$ cat src/rtl/mcs4_addr_stack.sv
// Program counter and circular return-address stack for the MCS-4 core.
// Define MCS4_STACK_GUARD_EN to block stack writes on overflow and pops on underflow.
module mcs4_addr_stack #(
    parameter int ADDR_W = 12,
    parameter int PAGE_W = 8,
    parameter int DEPTH  = 4
) (
    input  logic                       clk,
    input  logic                       rst_n,
    input  logic                       cmd_valid,
    input  logic [2:0]                 cmd,
    input  logic [ADDR_W-1:0]          target,
    input  logic                       clr_flags,
    output logic [ADDR_W-1:0]          pc,
    output logic [ADDR_W-1:0]          pc_inc,
    output logic                       end_of_page,
    output logic [ADDR_W-1:0]          top,
    output logic [$clog2(DEPTH):0]     level,
    output logic                       ovf,
    output logic                       udf
);

    localparam int PTR_W = $clog2(DEPTH);
    localparam int LVL_W = PTR_W + 1;

    typedef enum logic [2:0] {
        CMD_ADV       = 3'd0,
        CMD_JUMP      = 3'd1,
        CMD_JUMP_PAGE = 3'd2,
        CMD_CALL      = 3'd3,
        CMD_RET       = 3'd4
    } cmd_e;

    logic [ADDR_W-1:0] stack [DEPTH];
    logic [PTR_W-1:0]  wr_ptr, rd_ptr;

    logic [ADDR_W-1:0] pc_nxt;
    logic [PTR_W-1:0]  wr_ptr_nxt;
    logic [LVL_W-1:0]  level_nxt;
    logic              push, set_ovf, set_udf;
    logic              full, empty;

    assign pc_inc      = pc + ADDR_W'(1);
    assign end_of_page = &pc[PAGE_W-1:0];
    assign rd_ptr      = wr_ptr - PTR_W'(1);
    assign top         = stack[rd_ptr];
    assign full        = (level == LVL_W'(DEPTH));
    assign empty       = (level == '0);

    always_comb begin
        pc_nxt     = pc;
        wr_ptr_nxt = wr_ptr;
        level_nxt  = level;
        push       = 1'b0;
        set_ovf    = 1'b0;
        set_udf    = 1'b0;
        if (cmd_valid) begin
            case (cmd)
                CMD_JUMP:      pc_nxt = target;
                CMD_JUMP_PAGE: pc_nxt = {pc_inc[ADDR_W-1:PAGE_W], target[PAGE_W-1:0]};
                CMD_CALL: begin
                    pc_nxt  = target;
                    set_ovf = full;
`ifdef MCS4_STACK_GUARD_EN
                    if (!full) begin
                        push       = 1'b1;
                        wr_ptr_nxt = wr_ptr + PTR_W'(1);
                        level_nxt  = level + LVL_W'(1);
                    end
`else
                    push       = 1'b1;
                    wr_ptr_nxt = wr_ptr + PTR_W'(1);
                    if (!full) level_nxt = level + LVL_W'(1);
`endif
                end
                CMD_RET: begin
                    set_udf = empty;
`ifdef MCS4_STACK_GUARD_EN
                    if (empty) begin
                        pc_nxt = pc_inc;
                    end else begin
                        pc_nxt     = stack[rd_ptr];
                        wr_ptr_nxt = rd_ptr;
                        level_nxt  = level - LVL_W'(1);
                    end
`else
                    pc_nxt     = stack[rd_ptr];
                    wr_ptr_nxt = rd_ptr;
                    if (!empty) level_nxt = level - LVL_W'(1);
`endif
                end
                default:       pc_nxt = pc_inc;
            endcase
        end
    end

    always_ff @(posedge clk) begin
        if (!rst_n) begin
            pc     <= '0;
            wr_ptr <= '0;
            level  <= '0;
            ovf    <= 1'b0;
            udf    <= 1'b0;
            for (int unsigned i = 0; i < DEPTH; i++) stack[i] <= '0;
        end else begin
            pc     <= pc_nxt;
            wr_ptr <= wr_ptr_nxt;
            level  <= level_nxt;
            // a flag being set in this cycle takes precedence over clr_flags
            ovf    <= set_ovf | (ovf & ~clr_flags);
            udf    <= set_udf | (udf & ~clr_flags);
            if (push) stack[wr_ptr] <= pc_inc;
        end
    end

endmodule

$ cat config.mk
export PLATFORM = asap7
export DESIGN_NAME = mcs4_addr_stack
export DESIGN_NICKNAME = d
export VERILOG_FILES = /design/src/rtl/mcs4_addr_stack.sv
export SDC_FILE = /design/constraint.sdc
export NUM_CORES = 1
export LEC_CHECK = 0
export BUFFER_PORTS_ARGS = -buffer_cell BUFx4_ASAP7_75t_R
export CORE_ASPECT_RATIO = 1.25
export CORE_UTILIZATION = 35
export CORNER = BC
export DETAILED_ROUTE_END_ITERATION = 8
export GPL_TIMING_DRIVEN = 0
export PLACE_DENSITY = 0.59
export SYNTH_ARGS = -nofsm -noshare
export SYNTH_HDL_FRONTEND = slang
export SYNTH_SLANG_ARGS = --single-unit
$ cat constraint.sdc
# times in ps, capacitances in fF
create_clock -name clk -period 200 [get_ports clk]
set_clock_uncertainty 15 [all_clocks]
set_input_delay 30 -clock clk [delete_from_list [all_inputs] [get_ports clk]]
set_output_delay 30 -clock clk [all_outputs]
set_load 5 [all_outputs]
-- Word-level counts from Yosys, hierarchy flattened
Memories as Yosys holds them, arrays and structs flattened.
Index checks and enable logic that the tools add are counted.
- memory bits (writable): 48
- memory bits (read-only): 0
- memories: 1
- output and inout port bits: 42
- bits in latches: 0
- logic and storage cells: 48
- bits of input ports: 19
- register bits after elaboration: 19
- memories (name ; depth ; width ; rd ports ; clocked after Yosys merged registers in ; wr ports ; RTL line ; RTL):
    stack ; 4 ; 12 ; 1 ; 0 ; 4 ; 34 ; logic [ADDR_W-1:0] stack [DEPTH];
- muxes and demuxes: 18
- reduce and logical (&&, ||, !) cells: 7
- bitwise logic cells: 5
- add/sub/neg operators: 5
- shift-type cells: 0
- divide/modulo/power cells: 0
- multipliers: 0
- eq/ne operators: 7
- magnitude comparators: 0
- operators with widths (operator ; count):
    12-bit one-hot mux with 3 select lines ; 1
    12-bit by 1-bit adder with 12-bit output (second input constant) ; 1
    12-bit 2-to-1 mux ; 1
    12-bit OR reduction ; 1
    1-bit 2-to-1 mux ; 11
    8-bit AND reduction ; 1
    3-bit by 2-bit == test with 1-bit output (second input constant) ; 2
    3-bit == test (second input constant) ; 2
    3-bit 2-to-1 mux ; 2
    3-bit one-hot mux with 2 select lines ; 1
    2-bit != test (second input constant) ; 2
    2-bit one-hot mux with 2 select lines ; 1
    4-bit AND reduction ; 1
    3-bit by 1-bit adder with 3-bit output (second input constant) ; 1
    3-bit by 1-bit == test with 1-bit output (second input constant) ; 1
    3-bit zero test ; 1
    3-bit by 1-bit subtractor with 3-bit output (second input constant) ; 1
    2-bit by 1-bit adder with 2-bit output (second input constant) ; 1
    1-bit bitwise AND ; 2
    2-bit 2-to-1 mux ; 1
    1-bit bitwise OR ; 2
    2-bit AND reduction ; 1
    2-bit nonzero test ; 1
    2-bit OR reduction ; 1
    other kinds (2) ; 2

-- Depth between registers and ports, before layout
- word-level depth: 8
- depth in mapped cells: 7
- mapped depth without buffers: 5

-- Worst setup path before layout
No wires, ideal clock.
- path type: flip-flop to flip-flop
- from: reg pc[0]
- to: reg pc[10]
- arrival: 219.8 ps
- stages on the path, launching flop included: 8
- library setup time: 10.1 ps
- slack: -44.9 ps
- required time: 174.9 ps
- clock period less this slack: 244.9 ps
- buffers on the path: 2
- path through: DFFHQNx1 > BUFx6f > OR4x1 > BUFx6f > OR4x1 > XNOR2x2 > AO221x1 > OA211x2
- longest elaborated chain between the ends: 2
- RTL lines (what ; RTL line ; RTL):
    start: declaration ; 14 ; output logic [ADDR_W-1:0] pc,
    start signal: assignment ; 106 ; pc <= pc_nxt;
    12-bit by 1-bit adder with 12-bit output ; 43 ; assign pc_inc = pc + ADDR_W'(1);
    via pc_inc[10] ; 15 ; output logic [ADDR_W-1:0] pc_inc,
    12-bit one-hot mux with 3 select lines ; 58 ; case (cmd)
The timed path passes the listed nets, and every way through them passes these cells.
A chain may end at the register's enable or synchronous reset.

-- Worst setup path in the final report
- from: reg pc[0]
- to: out pc_inc[6]
- longest elaborated chain between the ends: 1
- RTL lines (what ; RTL line):
    12-bit by 1-bit adder with 12-bit output ; 43
    end: declaration ; 15
No other way between the ends.

==> results.cfg <==
[sta]
period_share_pct = 126
relSlewSlack_pct = 85.6
hold_viol = 0
setup_ws_ps = -51.5
layout_min_cycle_time_ps = 252
setup_violations = 48
maxSlewViolCount = 0
rsz0062_at_grt = true
worst_pin_slew_ps = 46.0
fmax_mhz = 3980
fin_hold_ws_ps = 4.63

[drt]
wire_per_inst_um = 2.20
wl_um = 1390
drt-pass1-iter-count = 4
drc_errors = 0
antenna_left = 0
num_vias = 4239
avgViaCountPerCell = 6.70
first_iter_violations = 130

[min_path]
min_path_type = input port to flip-flop
hp-start = clr_flags

[grt]
grt_max_degree = 13
grt.overflow.total = 0
grt_pass1_vias = 4066
top_usage_layer = M3
grtUsagem4_pct = 2.07
grt_pass1_wl_um = 2100
grt_use_m3_pct = 18.5
grt_usage_pct = 8.57
use_m2_pct = 17.9

[cells_and_area]
nets = 549
areaGrowthSynthToFinish_pct = 37.3
diodes = 0
final_cell_mix = DFFHQNx1 (64), BUFx6f (48), INVx1 (47)
stdcell_count = 633
drive_gt1_share_pct = 47.3
layout_commonest_cell = DFFHQNx1
finalInstanceArea_um2 = 69.9

[power]
power_uw = 1230
power.density_nw_per_um2 = 17600
p_leak_uw = 0.0525
peakVddDrop_mv = 5.72

[critical_path]
reg2reg_to = pc[6]
cp-start-kind = flip-flop
worstReg2RegStart = pc[0]
path_class = flip-flop to output port
cp_max_fo = 7
worst-r2r-setup-slack_ps = -29
path_cells = OR4x1, BUFx6f, OR3x1, XNOR2x2, BUFx6f
ff2ff_path_depth = 8
required_ps = 155
worstPathArrival_ps = 207
crit_start = pc[0]
worst_path_max_delay_cell = DFFHQNx2
setup.worst_path.end = pc_inc[6]
crit_path_frequent_cell = BUFx6f
max_stage_delay_ps = 46
end_kind = output port

[clock_network]
root_buffer = BUFx4
cts_buffers = 9
numClockSinks = 67
cts_tree = built
insertion_delay_ps = 47
clk_path_buf_depth = 2
htree_levels = 3
clk_pin_slew_ps = 18

[placed_design]
placed_area_um2 = 60.2
placedCellCount = 570
post-dp-hpwl_um = 972
dp_slack_ps = -28.9
io_buffer_count = 59
place.gp.congestion = 0.556

[synthesis]
syn-instance-count = 413
ys_seq_elements = 67
synth_nets = 432
synth_area_um2 = 51.0
synth.avg_cell_area_um2 = 0.123
ys_seq_area_share_pct = 38.3
yosys_warnings = 1
synth.distinct_cells = 25

[die]
die_w_um = 12.8
die-area_um2 = 198
rows = 49
coreArea_um2 = 142
die_y_um = 15.5
start_util_pct = 35.8
num_io_pins = 61

[run]
drv_cap = 0

[run_status]
violations = negative setup slack
status = finished with violations
through the flow:
| stage | util (%) | setup TNS (ps) |
|---|---|---|
| final | 49.2 | -1244 |
| after global routing | 49.2 | -1550 |
| after CTS | 48.2 | -1575 |
| after detailed placement | 42.3 | -1051 |
| after global placement | 42.3 | -995 |
| after floorplan | - | -736 |
worst min path at each step:
stage	endpoint	slack, ps	cells after the start
global route	udf	3	4
floorplan	stack[3][1]	21	1
finish	ovf	5	4
CTS	ovf	3	4
global placement	stack[3][6]	22	1
detailed placement	stack[3][6]	22	1
timing repair:
item                       CTS  global route
resized for setup          123            30
hold endpoints to repair     3             0
gates cloned                 3             1
setup endpoints to repair   73            74
hold buffers                 2             0
pin swaps                   19            20
setup buffers               30            21
where the power goes:
group / internal (uW) / leakage, uW / switching, uW
Sequential: 517 / 0.0111 / 7.81
Clock: 158 / 0.00124 / 202
Combinational: 180 / 0.0401 / 164
Total: 855 / 0.0525 / 374
registers in the layout, indices dropped and copies added, names as in the netlist:
register	flops
udf	1
stack	48
wr_ptr	2
level	3
pc	12
ovf	1
worst max-delay path, delay by kind of cell, from the launching register on:
family	cells	cell delay, ps
buffers and inverters	2	31
AND/OR/NAND/NOR	2	54
XOR/XNOR	1	25
flip-flops	1	46
cell type report:
cell class | instances | area [um^2]
fill | 759 | 72.2
buffer | 24 | 2.36
timing repair buffer | 111 | 13.5
clock inverter | 6 | 0.467
inverter | 59 | 2.93
sequential | 67 | 19.6
tap | 98 | 2.86
multi-input combinational | 258 | 27.1
clock buffer | 10 | 1.15
synth_stat cells:
library cell | instances | area [um^2]
AND2x2 | 11 | 0.962
AND3x1 | 30 | 2.62
AND4x1 | 4 | 0.408
AND5x1 | 2 | 0.233
AO21x1 | 50 | 4.37
AO221x1 | 11 | 1.60
AOI21x1 | 1 | 0.117
BUFx2 | 25 | 1.82
BUFx3 | 2 | 0.175
BUFx6f | 2 | 0.292
DFFHQNx1 | 67 | 19.5
INVx1 | 59 | 2.58
NAND2x1 | 27 | 2.36
NOR2x1 | 7 | 0.612
NOR2x2 | 1 | 0.146
OA211x2 | 25 | 2.92
OA21x2 | 19 | 1.94
OA22x2 | 1 | 0.146
OAI21x1 | 15 | 1.75
OAI22x1 | 11 | 1.60
OR2x2 | 3 | 0.262
OR3x1 | 20 | 1.75
OR4x1 | 8 | 0.816
XNOR2x2 | 11 | 1.76
XOR2x2 | 1 | 0.160
logic make-up after synthesis:
group	after synthesis	synth area share [%]
DFF	67	38.3
and+or+nand+nor	113	20.0
buffers and inverters	88	9.56
xor gates and xnor gates	12	3.78
AOI/OAI and AO/OA	133	28.4
metal layers:
layer	vias to the layer above	wire length (um)
M3	244	730
M7	-	0
M4	54	104
M1	1660	-
M6	0	0
M2	2281	504
M5	0	52
No activity file was read; power rests on OpenSTA's default activity.
